### src/rtl/dff_bank_arbiter_pkg.sv
// Shared types and helpers for the shared-register round-robin arbiter.
package dff_bank_arbiter_pkg;

    typedef enum logic {
        ST_IDLE  = 1'b0,
        ST_GRANT = 1'b1
    } state_t;

    // Index width for n requesters; never narrower than one bit.
    function automatic int unsigned idx_w(input int unsigned n);
        return (n <= 2) ? 1 : $clog2(n);
    endfunction

endpackage

### src/rtl/dff_bank_arbiter_if.sv
// Requester-side bus of the arbiter: requests, lock hints, data lanes and results.
interface dff_bank_arbiter_if #(
    parameter int unsigned N = 4,
    parameter int unsigned W = 8
);
    import dff_bank_arbiter_pkg::*;

    localparam int unsigned OW = idx_w(N);

    logic [N-1:0]   req;
    logic [N-1:0]   lock;
    logic [N*W-1:0] wdata;
    logic [N-1:0]   gnt;
    logic [OW-1:0]  owner;
    logic [W-1:0]   q;
    logic           q_valid;
    logic           busy;

    modport master (
        output req, lock, wdata,
        input  gnt, owner, q, q_valid, busy
    );

    modport slave (
        input  req, lock, wdata,
        output gnt, owner, q, q_valid, busy
    );

endinterface

### src/rtl/dff_bank_arbiter_rr_pick.sv
// Combinational round-robin pick: first set request after ptr, wrapping at N.
module rr_pick #(
    parameter int unsigned N  = 4,
    parameter int unsigned OW = 2
) (
    input  logic [N-1:0]  req_i,
    input  logic [OW-1:0] ptr_i,
    output logic          valid_o,
    output logic [OW-1:0] win_o
);

    always_comb begin
        valid_o = 1'b0;
        win_o   = '0;
        for (int unsigned i = 1; i <= N; i++) begin
            int unsigned idx;
            idx = (32'(ptr_i) + i) % N;
            if (!valid_o && req_i[idx]) begin
                valid_o = 1'b1;
                win_o   = OW'(idx);
            end
        end
    end

endmodule

### src/rtl/dff_bank_arbiter.sv
// Round-robin arbiter and sole writer of a shared W-bit register, with a bounded grant lock.
module dff_bank_arbiter
    import dff_bank_arbiter_pkg::*;
#(
    parameter int unsigned N        = 4,
    parameter int unsigned W        = 8,
    parameter int unsigned MAX_LOCK = 3
) (
    input  logic              clk,
    input  logic              reset,
    dff_bank_arbiter_if.slave bus
);

    localparam int unsigned OW = idx_w(N);
    localparam int unsigned LW = $clog2(MAX_LOCK + 1);

    state_t        state_q, state_d;
    logic [N-1:0]  gnt_q, gnt_d;
    logic [OW-1:0] owner_q, owner_d;
    logic [LW-1:0] lockcnt_q, lockcnt_d;
    logic [W-1:0]  q_q, q_d;
    logic          qv_q, qv_d;

    logic          pick_valid;
    logic [OW-1:0] pick_win;

    rr_pick #(
        .N  (N),
        .OW (OW)
    ) u_pick (
        .req_i   (bus.req),
        .ptr_i   (owner_q),
        .valid_o (pick_valid),
        .win_o   (pick_win)
    );

    always_comb begin
        state_d   = state_q;
        gnt_d     = gnt_q;
        owner_d   = owner_q;
        lockcnt_d = lockcnt_q;
        q_d       = q_q;
        qv_d      = 1'b0;
        case (state_q)
            ST_IDLE: begin
                gnt_d = '0;
                if (pick_valid) begin
                    gnt_d[pick_win] = 1'b1;
                    owner_d         = pick_win;
                    lockcnt_d       = LW'(1);
                    state_d         = ST_GRANT;
                end
            end
            ST_GRANT: begin
                if (bus.req[owner_q]) begin
                    q_d  = bus.wdata[32'(owner_q)*W +: W];
                    qv_d = 1'b1;
                end
                // Lock only extends a live request, and only up to the cap.
                if (bus.req[owner_q] && bus.lock[owner_q] && (lockcnt_q < LW'(MAX_LOCK))) begin
                    lockcnt_d = lockcnt_q + LW'(1);
                end else begin
                    gnt_d   = '0;
                    state_d = ST_IDLE;
                end
            end
            default: begin
                gnt_d   = '0;
                state_d = ST_IDLE;
            end
        endcase
    end

    always_ff @(posedge clk or negedge reset) begin
        if (!reset) begin
            state_q   <= ST_IDLE;
            gnt_q     <= '0;
            owner_q   <= OW'(N - 1);
            lockcnt_q <= '0;
            q_q       <= '0;
            qv_q      <= 1'b0;
        end else begin
            state_q   <= state_d;
            gnt_q     <= gnt_d;
            owner_q   <= owner_d;
            lockcnt_q <= lockcnt_d;
            q_q       <= q_d;
            qv_q      <= qv_d;
        end
    end

    assign bus.gnt     = gnt_q;
    assign bus.owner   = owner_q;
    assign bus.q       = q_q;
    assign bus.q_valid = qv_q;
    assign bus.busy    = (state_q == ST_GRANT);

endmodule

### src/flat_wrapper.sv
// flat-port wrapper written by rule: the top's interface ports become plain ports
module dff_bank_arbiter_flat import dff_bank_arbiter_pkg::*;
#(
    parameter int unsigned N        = 4,
    parameter int unsigned W        = 8,
    parameter int unsigned MAX_LOCK = 3
)
  (clk, reset, bus_req, bus_lock, bus_wdata, bus_gnt, bus_owner, bus_q, bus_q_valid, bus_busy);
  dff_bank_arbiter_if #(.N(N), .W(W)) bus_i ();
  input  logic clk;
  input  logic reset;
  input wire logic [$bits(bus_i.req)-1:0] bus_req;
  input wire logic [$bits(bus_i.lock)-1:0] bus_lock;
  input wire logic [$bits(bus_i.wdata)-1:0] bus_wdata;
  output wire logic [$bits(bus_i.gnt)-1:0] bus_gnt;
  output wire logic [$bits(bus_i.owner)-1:0] bus_owner;
  output wire logic [$bits(bus_i.q)-1:0] bus_q;
  output wire logic [$bits(bus_i.q_valid)-1:0] bus_q_valid;
  output wire logic [$bits(bus_i.busy)-1:0] bus_busy;
  assign bus_i.req = bus_req;
  assign bus_i.lock = bus_lock;
  assign bus_i.wdata = bus_wdata;
  assign bus_gnt = bus_i.gnt;
  assign bus_owner = bus_i.owner;
  assign bus_q = bus_i.q;
  assign bus_q_valid = bus_i.q_valid;
  assign bus_busy = bus_i.busy;
  dff_bank_arbiter #(.N(N), .W(W), .MAX_LOCK(MAX_LOCK)) u_core (.clk(clk), .reset(reset), .bus(bus_i));
endmodule
### config.mk
export PLATFORM = asap7
export DESIGN_NAME = dff_bank_arbiter_flat
export DESIGN_NICKNAME = d
export VERILOG_FILES = /design/src/rtl/dff_bank_arbiter_pkg.sv /design/src/rtl/dff_bank_arbiter_if.sv /design/src/rtl/dff_bank_arbiter_rr_pick.sv /design/src/rtl/dff_bank_arbiter.sv /design/src/flat_wrapper.sv
export SDC_FILE = /design/constraint.sdc
export NUM_CORES = 1
export LEC_CHECK = 0
export BUFFER_PORTS_ARGS = -buffer_cell BUFx2_ASAP7_75t_R
export CAP_MARGIN = 20
export CORE_MARGIN = 2.5
export CORE_UTILIZATION = 40
export CORNER = WC
export DETAILED_ROUTE_END_ITERATION = 16
export MAX_ROUTING_LAYER = M5
export PLACE_DENSITY = 0.71
export SETUP_SLACK_MARGIN = 50.0
export SKIP_CTS_REPAIR_TIMING = 1
export SYNTH_ARGS = -nofsm -noshare
export SYNTH_HDL_FRONTEND = slang
export SYNTH_SLANG_ARGS = --single-unit
### constraint.sdc
# times in ps, capacitances in fF
create_clock -name clk -period 326 [get_ports clk]
set_input_delay 32.6 -clock clk [delete_from_list [all_inputs] [get_ports clk]]
set_output_delay 32.6 -clock clk [all_outputs]
set_load 1 [all_outputs]
* After elaboration in Yosys (flattened, before gate mapping)
Cells that the tools add are included.
** Operators by class
- $add $sub $neg :: 5
- $mul :: 0
- Div/mod/pow operators :: 0
- $lt $le $gt $ge :: 8
- Equality and inequality tests :: 3
- Shift operators :: 1
- Multiplexer cells :: 33
- Bitwise logic cells :: 1
- Reductions and logical operators :: 12
** Operators by type and width (number)
- variable part select 32 x 6 -> 8 bit :: 1
- < comparator 2 x 3 -> 1 bit (second input constant) :: 6
- 2-to-1 mux 1 bit :: 15
- binary-select mux 1 bit (select 2 bit) :: 6
- 2-to-1 mux 2 bit :: 6
- 2-to-1 mux 4 bit :: 2
- one-hot mux 4 bit (2 select lines) :: 1
- adder 2 x 1 -> 2 bit (second input constant) :: 3
- logical AND 1 bit :: 6
- AND reduction 2 bit :: 3
- adder 2 bit (second input constant) :: 2
- inequality test 2 bit (second input constant) :: 2
- one-hot mux 2 bit (2 select lines) :: 1
- logical NOT 1 bit :: 3
- demux 1 bit (select 2 bit) :: 1
- >= comparator 2 x 1 -> 1 bit (second input constant) :: 1
- < comparator 2 bit (second input constant) :: 1
- inequality test 2 x 1 -> 1 bit (second input constant) :: 1
- one-hot mux 1 bit (2 select lines) :: 1
- NOT 1 bit :: 1
** Word-level totals
- Register bits :: 18
- Latch bits :: 0
- Bits in writable memories :: 0
- ROM bits :: 0
- Bits of input ports :: 42
- Output and inout bits :: 16
- Word-level logic and storage cells :: 69
- Memories :: 0

* Logic depth before layout (Yosys ltp)
Gate-level depths: netlist (run 1).
- Word-level depth :: 19
- Gate-level depth with buffers :: 7
- Gate-level depth less buffers :: 5

* By module
Synthesis (run 1) repeated with hierarchy kept, for this count alone.
** Unflattened totals
- Cell total of the unflattened synthesis :: 159
- Area, all modules :: 19.698 µm²
** By module, submodules not included
- dff_bank_arbiter :: times used 1, cells each 143, area an instance 18.356 µm², seq. area each 6.823 µm²
- rr_pick :: times used 1, cells each 16, area an instance 1.341 µm², seq. area each 0.000 µm²

* Worst setup path before layout (run 1)
OpenSTA, ideal clock, no wires.
- Kind :: reg-to-reg
- Start point :: reg u_core.owner_q[1], in the netlist u_core.bus.owner[1]
- End point :: reg u_core.lockcnt_q[0]
- Library setup time :: 36.7 ps
- Arrival time :: 344.1 ps
- Required time :: 289.3 ps
- Slack :: -54.8 ps
- Cell stages (with the launch flop) :: 7
- Path buffers :: 1
- Period minus slack after synthesis :: 380.8 ps
- Cell sequence :: DFFASRHQNx1 -> INVx2 -> AOI211x1 -> OR3x1 -> BUFx6f -> OA211x2 -> AOI21x1
** On the way
- Cells in the longest elaborated chain, start to end :: 15
- Elaborated cells between the ends (all ways) :: 31
- Those cells by class :: 4 x add/sub; 2 x eq/ne; 16 x mux; 9 x reduce/logical
** RTL lines
- from (decl) :: RTL line dff_bank_arbiter.sv:19 : logic [OW-1:0] owner_q, owner_d;
- from (signal assigned) :: RTL line dff_bank_arbiter.sv:78 : owner_q <= OW'(N - 1);
- from (signal assigned) :: RTL line dff_bank_arbiter.sv:85 : owner_q <= owner_d;
- adder 2 x 1 -> 2 bit :: RTL line dff_bank_arbiter_rr_pick.sv:17 : idx = (32'(ptr_i) + i) % N;
- binary-select mux 1 bit (select 2 bit) :: RTL line dff_bank_arbiter_rr_pick.sv:18 : if (!valid_o && req_i[idx]) begin
- 2-to-1 mux 1 bit (implied by the code) :: RTL line dff_bank_arbiter_rr_pick.sv:18
- 2-to-1 mux 1 bit :: RTL line dff_bank_arbiter_rr_pick.sv:18
- logical NOT 1 bit :: RTL line dff_bank_arbiter_rr_pick.sv:18
- logical AND 1 bit :: RTL line dff_bank_arbiter_rr_pick.sv:18
- 2-to-1 mux 1 bit :: RTL line dff_bank_arbiter_rr_pick.sv:18
- logical NOT 1 bit :: RTL line dff_bank_arbiter_rr_pick.sv:18
- logical AND 1 bit :: RTL line dff_bank_arbiter_rr_pick.sv:18
- 2-to-1 mux 1 bit :: RTL line dff_bank_arbiter_rr_pick.sv:18
- logical NOT 1 bit :: RTL line dff_bank_arbiter_rr_pick.sv:18
- logical AND 1 bit :: RTL line dff_bank_arbiter_rr_pick.sv:18
- 2-to-1 mux 1 bit :: RTL line dff_bank_arbiter_rr_pick.sv:18
- inequality test 2 x 1 -> 1 bit (no line)
- AND reduction 2 bit (no line) *
- to (signal assigned) :: RTL line dff_bank_arbiter.sv:86 : lockcnt_q <= lockcnt_d;
- to (decl) :: RTL line dff_bank_arbiter.sv:20 : logic [LW-1:0] lockcnt_q, lockcnt_d;
Every way passes the cells marked *; elsewhere a longest branch is shown, timed or not. The select of a mux whose other input is x is not followed.
A chain may end at the register's enable or synchronous reset.

* Worst setup path in the final report (run 1)
- Start point :: reg u_core.owner_q[1], in the netlist u_core.bus.owner[1]
- End point :: reg u_core.q_q[6], in the netlist u_core.bus.q[6]
** On the way
- Cells in the longest elaborated chain, start to end :: 3
- Elaborated cells between the ends (all ways) :: 4
- Those cells by class :: 1 x shift; 2 x mux; 1 x reduce/logical
** RTL lines
- parallel branches: the longest is 3 deep, another holds variable part select 32 x 6 -> 8 bit
- to (signal assigned) :: RTL line dff_bank_arbiter.sv:87 : q_q <= q_d;
- to (decl) :: RTL line dff_bank_arbiter.sv:21 : logic [W-1:0] q_q, q_d;
Several ways; the timed one is not identified. The select of a mux whose other input is x is not followed.

==> results of run 1 <==
==> sequential cells by signal, summed over array words and instances (netlist names) <==
name / flops
u_core.bus.q_valid: 1
u_core.lockcnt_q: 2
u_core.bus.owner: 2
u_core.bus.busy: 1
u_core.bus.q: 8
u_core.bus.gnt: 4
==> where the power goes <==
group	internal (mW)	leakage [nW]	switching [mW]	total (mW)
Clock	0.00745	2.83	0.0149	0.0224
Sequential	0.0838	41.3	0.0189	0.103
Combinational	0.136	207	0.118	0.254
==> cell usage after synthesis <==
cell type	number	area share, %
DFFASRHQNx1	18	37
OR2x2	2	0.96
OA21x2	4	2.2
INVx1	35	8.4
AOI211x1	1	0.96
OR3x1	10	4.8
NAND2x1	21	10
AO21x1	8	3.8
AOI22x1	1	0.80
OAI21x1	8	5.1
AND2x2	4	1.9
INVx2	1	0.32
OR4x1	1	0.56
BUFx3	2	0.96
NOR2x1	2	0.96
AO32x1	3	1.9
INVx3	1	0.40
BUFx6f	1	0.80
OAI22x1	3	2.4
AO22x1	1	0.72
AOI21x1	1	0.64
TIEHIx1	1	0.24
OA211x2	18	12
BUFx2	5	2.0
==> critical path: cells and delay by family (launching register included) <==
family	cells	cell delay [ps]
compound gates	2	68
buf+inv	2	96
flops	1	123
simple gates	2	71
==> cells in the final DEF (no fill, tap or decap), types with 2 or more instances in the layout <==
master        n
BUFx2        68
INVx1        34
NAND2x1      21
OA211x2      18
DFFASRHQNx1  18
TIEHIx1      18
OR3x1        10
OAI21x1       8
AO21x1        7
BUFx3         6
BUFx6f        5
AND2x2        4
OA21x2        4
AO32x1        3
OAI22x1       3
OR2x2         2
BUFx4f        2
==> worst max-delay path by stage <==
stage / startpoint / endpoint / slack, ps / cells after the start
after detailed placement: u_core.bus.owner[1]$_DFFE_PN1P_ / u_core.bus.q[6]$_DFFE_PN0P_ / -68 / 6
after CTS: u_core.bus.owner[1]$_DFFE_PN1P_ / u_core.bus.q[6]$_DFFE_PN0P_ / -75 / 6
final: u_core.bus.owner[1]$_DFFE_PN1P_ / u_core.bus.q[6]$_DFFE_PN0P_ / -64 / 6
after global placement: u_core.bus.owner[1]$_DFFE_PN1P_ / u_core.bus.q[6]$_DFFE_PN0P_ / -61 / 6
after floorplan: u_core.bus.owner[1]$_DFFE_PN1P_ / u_core.lockcnt_q[0]$_DFFE_PN0P_ / -54 / 6
after global routing: u_core.bus.owner[1]$_DFFE_PN1P_ / u_core.bus.q[6]$_DFFE_PN0P_ / -71 / 6
==> per-stage QoR <==
step	setup TNS, ps	setup slack [ps]	utilization, %	instances
floorplan	-669	-54.4	-	169
global placement	-804	-61.3	57.9	281
detailed placement	-856	-67.5	57.9	281
CTS	-961	-75.1	58.4	284
global route	-1067	-70.7	60.6	290
finish	-906	-64.1	60.6	290
==> kinds of logic after synthesis <==
family                 share of synthesized area, %
AO/OA/AOI/OAI                                  30.2
flip-flops                                     37.4
AND/OR/NAND/NOR                                19.3
buffers and inverters                          12.9
other                                         0.240
==> cell type report <==
type,instances,area share [%]
Inverter,37,6.60
Tie cell,18,3.00
Multi-Input combinational cell,88,34.6
Sequential cell,18,26.0
Timing Repair Buffer,78,23.7
Clock buffer,3,0.832
Tap cell,48,5.33
==> layer usage <==
| layer | up-vias | wire [um] | GRT usage, % |
|---|---|---|---|
| M1 | 662 | - | - |
| M2 | 811 | 153 | 7.58 |
| M3 | 90 | 223 | 7.83 |
| M4 | 42 | 60 | 2.27 |
| M5 | 0 | 66 | 3.59 |
| M6 | 0 | 0 | - |
| M7 | - | 0 | - |
==> impl_metrics.toml, run 1 <==
[outcome]
status = "finished with violations"
violations = "negative setup slack"

[cts]
cts_max_path_buffers = 2
numCtsBuffers = 3
clock_sinks = 18
cts-root-buf = "BUFx2"
path_clk_slew_ps = 47
cts_tree = "done"
cts-htree-levels = 1
clkLatencyLatePin_ps = 66

[sta]
fin_hold_ws_ps = 12.8
period_needed_ps = 390
fin_worst_skew_ps = 6.93
hold_viol = 0
grt_setup_unrepaired = "true"
fmax_mhz = 2560
worstMarginPinSlew_ps = 103
finalSetupViolations = 18
finalCritPeriodShare_pct = 120
maxSlewViolCount = 0
slew_headroom_pct = 67.9
setup_slack_ps = -64.1

[logic_synthesis]
synth_seq_cells = 18
syn_area_sq_um = 18.2
synth.avg_cell_area_sq_um = 0.120
ys_types = 24
yosys_warnings = 1
synth-seq-area-share_pct = 37.4
synthCells = 152

[die]
die_y_um = 11.8
pin_count = 58
dieArea_sq_um = 138
die_x_um = 11.8
core_area_sq_um = 43.4
initial_core_util_pct = 42.0
num_rows = 24

[critical_path]
path_class = "reg2reg"
cp_data_required_time_ps = 361
critPathMaxStageDelay_ps = 123
worstSetupEndpointType = "flip-flop"
r2r_setup_slack_ps = -64
worstPathArrival_ps = 426
crit_chain = "BUFx3, BUFx4f, NAND2x1, OA211x2, OR3x1, OAI21x1"
r2r_end = "u_core.bus.q[6]$_DFFE_PN0P_"
cp_max_fo = 16
worst_r2r_path_depth = 6
rr_startpoint = "u_core.bus.owner[1]$_DFFE_PN1P_"
crit_path_top_delay_cell = "DFFASRHQNx1"
cp-start-kind = "flip-flop"

[place]
io_buffers = 57
dpl_cell_area_sq_um = 25.1
hpwl_um = 438
gp_congestion = 0.507

[detailed_routing]
routed_wl_um = 503
routedWlPerCell_um = 1.73
vias = 1605
drt_iter0_drc = 44
ant_nets = 0
route.detailed.drc = 0
drtPass1Iterations = 2
vias_per_cell = 5.53

[global_route]
first_global_vias = 1422
grt_start_max_net_pins = 19
globalRouteTotalUtil_pct = 5.58
grt_first_pass_wirelength_um = 738
grt-ovfl-total = 0

[cells_and_area]
nets = 286
multi_input_area_sq_um = 9.08
seq_area_sq_um = 6.82
area_growth_syn_to_layout_pct = 44.2
diodes = 0
design_area_sq_um = 26.3
fill_cells = 285
drive_gt1_share_pct = 47.1

[power_and_ir_drop]
powerDensity_mw_per_mm2 = 14400
max-vdd-ir-drop_uv = 2950
power_mw = 0.379
leakagePower_nw = 252

[job]
cap_violations = 0

[worst_hold_path]
hp-class = "in2async"
(Power assumes the default switching activity.)
==> run 2: changes to the inputs <==
MAX_ROUTING_LAYER = unset   (was M5)
==> impl_metrics.toml, run 2 (same netlist as run 1, synthesis figures left out) <==
[place]
io_buffers = 57
dp.cells = 282
hpwl_um = 433
gp_congestion = 0.493
dpl_cell_area_sq_um = 25.2
post-place-ws_ps = -68.7

[cells_and_area]
diodes = 0
fin_cells = 294
final_util_pct = 61.1
drive_gt1_share_pct = 47.6
most-common-layout-cells = "73 x BUFx2, 34 x INVx1, 21 x NAND2x1"
area_growth_syn_to_layout_pct = 45.5
largest_reg_flops = 8
design_area_sq_um = 26.5
nets = 289
final_common_cell = "BUFx2"

[detailed_routing]
vias = 1650
route.detailed.drc = 0
ant_nets = 0
drtPass1Iterations = 2
routedWlPerCell_um = 1.71
wl_m2_um = 160
drt_iter0_drc = 69
vias_per_cell = 5.61
m3_wirelength_um = 216
route.m4.wl_um = 52
routed_wl_um = 503

[power_and_ir_drop]
powerDensity_mw_per_mm2 = 14600
max-vdd-ir-drop_uv = 3780
power_mw = 0.387
leakagePower_nw = 254

[die]
initial_core_util_pct = 42.0
core_area_sq_um = 43.4
num_rows = 24
dieArea_sq_um = 138
die_y_um = 11.8
die_x_um = 11.8
pin_count = 58

[cts]
cts-htree-levels = 1
clkLatencyLatePin_ps = 66
numCtsBuffers = 3
path_clk_slew_ps = 48
clock_sinks = 18
cts_max_path_buffers = 2
cts_tree = "done"
cts-root-buf = "BUFx2"

[critical_path]
worstPathArrival_ps = 433
crit_chain = "NAND2x1, OA211x2, OR3x1, BUFx6f, OR3x1, OAI21x1"
r2r_setup_slack_ps = -72
cp_common_cell = "OR3x1"
path_class = "reg2reg"
cp_data_required_time_ps = 361
crit_path_top_delay_cell = "DFFASRHQNx1"
critPathMaxStageDelay_ps = 122
worstSetupEndpointType = "flip-flop"
cp_max_fo = 9
cp-start-kind = "flip-flop"

[sta]
fmax_mhz = 2510
finalCritPeriodShare_pct = 122
worstMarginPinSlew_ps = 104
fin_worst_skew_ps = 6.67
maxSlewViolCount = 0
finalSetupViolations = 18
hold_viol = 0
slew_headroom_pct = 67.6
grt_setup_unrepaired = "true"
setup_slack_ps = -71.8
period_needed_ps = 398

[global_route]
first_global_vias = 1475
grt_start_max_net_pins = 19
grt-ovfl-total = 0
grt_first_pass_wirelength_um = 741
globalRouteTotalUtil_pct = 4.25

[job]
cap_violations = 0

[outcome]
violations = "negative setup slack"
status = "finished with violations"

[worst_hold_path]
hp-class = "in2async"
==> run 2: changes by cell type in the layout (fill, tap and decap cells not counted), sizes merged <==
cell / change
BUF: +4
==> run 2: worst paths after layout <==
kind / from / end / depth (start not counted)
worst max-delay path: u_core.bus.owner[1]$_DFFE_PN1P_ / u_core.bus.q[1]$_DFFE_PN0P_ / 6
worst min-delay path: reset / u_core.bus.owner[1]$_DFFE_PN1P_ / 4
worst max register to register: u_core.bus.owner[1]$_DFFE_PN1P_ / u_core.bus.q[1]$_DFFE_PN0P_ / 6
worst min register to register: u_core.bus.q[4]$_DFFE_PN0P_ / u_core.bus.q[4]$_DFFE_PN0P_ / 1
max in group asynchronous: reset / u_core.bus.q[6]$_DFFE_PN0P_ / 5
min in group clk: bus_req[2] / u_core.lockcnt_q[1]$_DFFE_PN0P_ / 4
==> run 2: per-layer routing <==
layer	track usage, %	vias up	part of all wire, %
M2	8.00	837	32
M6	0	0	0
M5	4.25	0	15
M1	-	669	-
M7	0	-	0
M3	7.19	101	43
M4	1.80	43	10
==> run 2: critical path, delay by kind of cell, from the launching register on <==
| family | cells | cell delay [ps] |
|---|---|---|
| flops | 1 | 122 |
| buf+inv | 1 | 41 |
| compound gates | 2 | 67 |
| simple gates | 3 | 135 |
==> run 2: report_power, final <==
part,internal (mW),switching [mW],leakage [nW]
Combinational,0.136,0.118,207
Clock,0.0154,0.0150,6.13
Sequential,0.0838,0.0185,41.3
==> run 2: final cells by class <==
type / instances / area, sq um
fill: 278 / 16.9
multi-input combinational: 88 / 9.03
sequential: 18 / 6.82
timing repair buffer: 81 / 6.36
inverter: 37 / 1.74
tap: 48 / 1.40
tie: 18 / 0.787
clock buffer: 4 / 0.394
==> run 2: stage by stage <==
step	TNS [ps]	hold WS, ps
global placement	-800	57.2
detailed placement	-911	56.9
floorplan	-669	-10.2
finish	-956	13.0
CTS	-1000	-28.6
global route	-1162	13.2
==> run 3: changes to the inputs <==
GPL_TIMING_DRIVEN = 0   (was unset)
==> impl_metrics.toml, run 3 (same netlist as run 1, synthesis figures left out) <==
[place]
post-place-ws_ps = -71.4
dp.cells = 274
dpl_cell_area_sq_um = 24.6
gp_congestion = 0.500
io_buffers = 57
hpwl_um = 419

[cells_and_area]
fin_cells = 296
area_growth_syn_to_layout_pct = 45.4
nets = 291
multi_input_area_sq_um = 9.03
final_common_cell = "BUFx2"
diodes = 0
seq_area_sq_um = 6.82
most-common-layout-cells = "76 x BUFx2, 34 x INVx1, 21 x NAND2x1"
largest_reg_flops = 8
drive_gt1_share_pct = 48.0
design_area_sq_um = 26.5
fill_cells = 284

[critical_path]
cp-start-kind = "flip-flop"
crit_chain = "BUFx3, NAND2x1, OA211x2, OR3x1, BUFx6f, OR3x1, OAI21x1"
worst_r2r_path_depth = 7
critPathMaxStageDelay_ps = 89
r2r_setup_slack_ps = -72
cp_common_cell = "OR3x1"
cp_data_required_time_ps = 362
cp_max_fo = 10
r2r_end = "u_core.bus.q[1]$_DFFE_PN0P_"
cpLargestDelayFamily = "simple AND/OR/NAND/NOR gates"
crit_path_top_delay_cell = "DFFASRHQNx1"
worstPathArrival_ps = 434
worstSetupEndpointType = "flip-flop"
path_class = "reg2reg"
rr_startpoint = "u_core.bus.owner[1]$_DFFE_PN1P_"
path_buf_inv = 2

[power_and_ir_drop]
powerDensity_mw_per_mm2 = 14700
max-vdd-ir-drop_uv = 2660
leakagePower_nw = 254

[sta]
worstMarginPinSlew_ps = 106
hold_viol = 0
maxSlewViolCount = 0
fin_worst_skew_ps = 6.63
finalCritPeriodShare_pct = 122
period_needed_ps = 398
grt_setup_unrepaired = "true"
slew_headroom_pct = 67.0
fmax_mhz = 2510
setup_slack_ps = -71.7
finalSetupViolations = 19

[detailed_routing]
drt_iter0_drc = 21
routedWlPerCell_um = 1.72
drtPass1Iterations = 4
vias = 1640
vias_per_cell = 5.54
routed_wl_um = 508
ant_nets = 0
route.detailed.drc = 0

[global_route]
globalRouteTotalUtil_pct = 4.30
grt-ovfl-total = 0
first_global_vias = 1475
grt_first_pass_wirelength_um = 754
grt_start_max_net_pins = 19

[cts]
numCtsBuffers = 3
cts_tree = "done"
cts-root-buf = "BUFx2"
clock_sinks = 18
cts_max_path_buffers = 2
cts-htree-levels = 1
clkLatencyLatePin_ps = 66
path_clk_slew_ps = 48

[job]
cap_violations = 0

[die]
core_area_sq_um = 43.4
die_y_um = 11.8
dieArea_sq_um = 138
pin_count = 58
num_rows = 24
die_x_um = 11.8
initial_core_util_pct = 42.0

[worst_hold_path]
hp-class = "in2async"

[outcome]
violations = "negative setup slack"
status = "finished with violations"
==> run 3: changes by cell type in the layout (fill, tap and decap cells not counted) <==
cell	delta
INVx4	-1
INVx3	+1
INVx5	-1
BUFx6f	-1
BUFx3	+1
BUFx2	+3
BUFx5	-1
INVx2	+1
==> run 3: area by class of cell <==
class	count	share of cell area, %
inverter	37	6.33
tie	18	2.97
multi-input combinational	88	34.0
clock buffer	4	1.49
tap	48	5.28
sequential	18	25.7
timing repair buffer	75	20.9
buffer	8	3.25
==> run 3: worst max path at each step <==
stage                                          from  cells past startpoint                               to
global route        u_core.bus.owner[1]$_DFFE_PN1P_                      7      u_core.bus.q[3]$_DFFE_PN0P_
CTS                 u_core.bus.owner[1]$_DFFE_PN1P_                      6      u_core.bus.q[3]$_DFFE_PN0P_
floorplan           u_core.bus.owner[1]$_DFFE_PN1P_                      6  u_core.lockcnt_q[0]$_DFFE_PN0P_
finish              u_core.bus.owner[1]$_DFFE_PN1P_                      7      u_core.bus.q[1]$_DFFE_PN0P_
detailed placement  u_core.bus.owner[1]$_DFFE_PN1P_                      6  u_core.lockcnt_q[0]$_DFFE_PN0P_
global placement    u_core.bus.owner[1]$_DFFE_PN1P_                      7    u_core.bus.gnt[1]$_DFFE_PN0P_
==> run 3: worst min-delay path: stages <==
cell and delay [ps]:
BUFx2 19, BUFx2 23, BUFx2 23, BUFx2 30
==> run 3: per-stage QoR <==
stage	setup TNS, ps	power (mW)	hold slack, ps	util, %
4_1_cts	-1187	0.363	-28.1	57.6
5_1_grt	-1120	0.408	10.9	61.1
6_report	-998	0.389	11.3	61.1
3_3_place_gp	-1032	0.332	56.8	56.7
3_5_place_dp	-1008	0.334	57.0	56.7
2_1_floorplan	-669	0.280	-10.2	-
==> run 3: power breakdown <==
part           internal (mW)  total, mW  switching (mW)  leakage, nW
Combinational          0.137      0.258           0.121          206
Sequential            0.0838      0.100          0.0165         41.3
Clock                 0.0154     0.0306          0.0151         6.13
Total                  0.236      0.389           0.152          254
==> run 3: per-layer routing <==
layer | share of wire (%) | wire [um] | global-route usage (%) | vias up
M7 | 0 | 0 | 0 | -
M3 | 44 | 226 | 7.57 | 94
M4 | 9.4 | 48 | 1.72 | 44
M2 | 32 | 163 | 8.24 | 829
M6 | 0 | 0 | 0 | 0
M5 | 14 | 69 | 3.83 | 0
M1 | - | - | - | 673
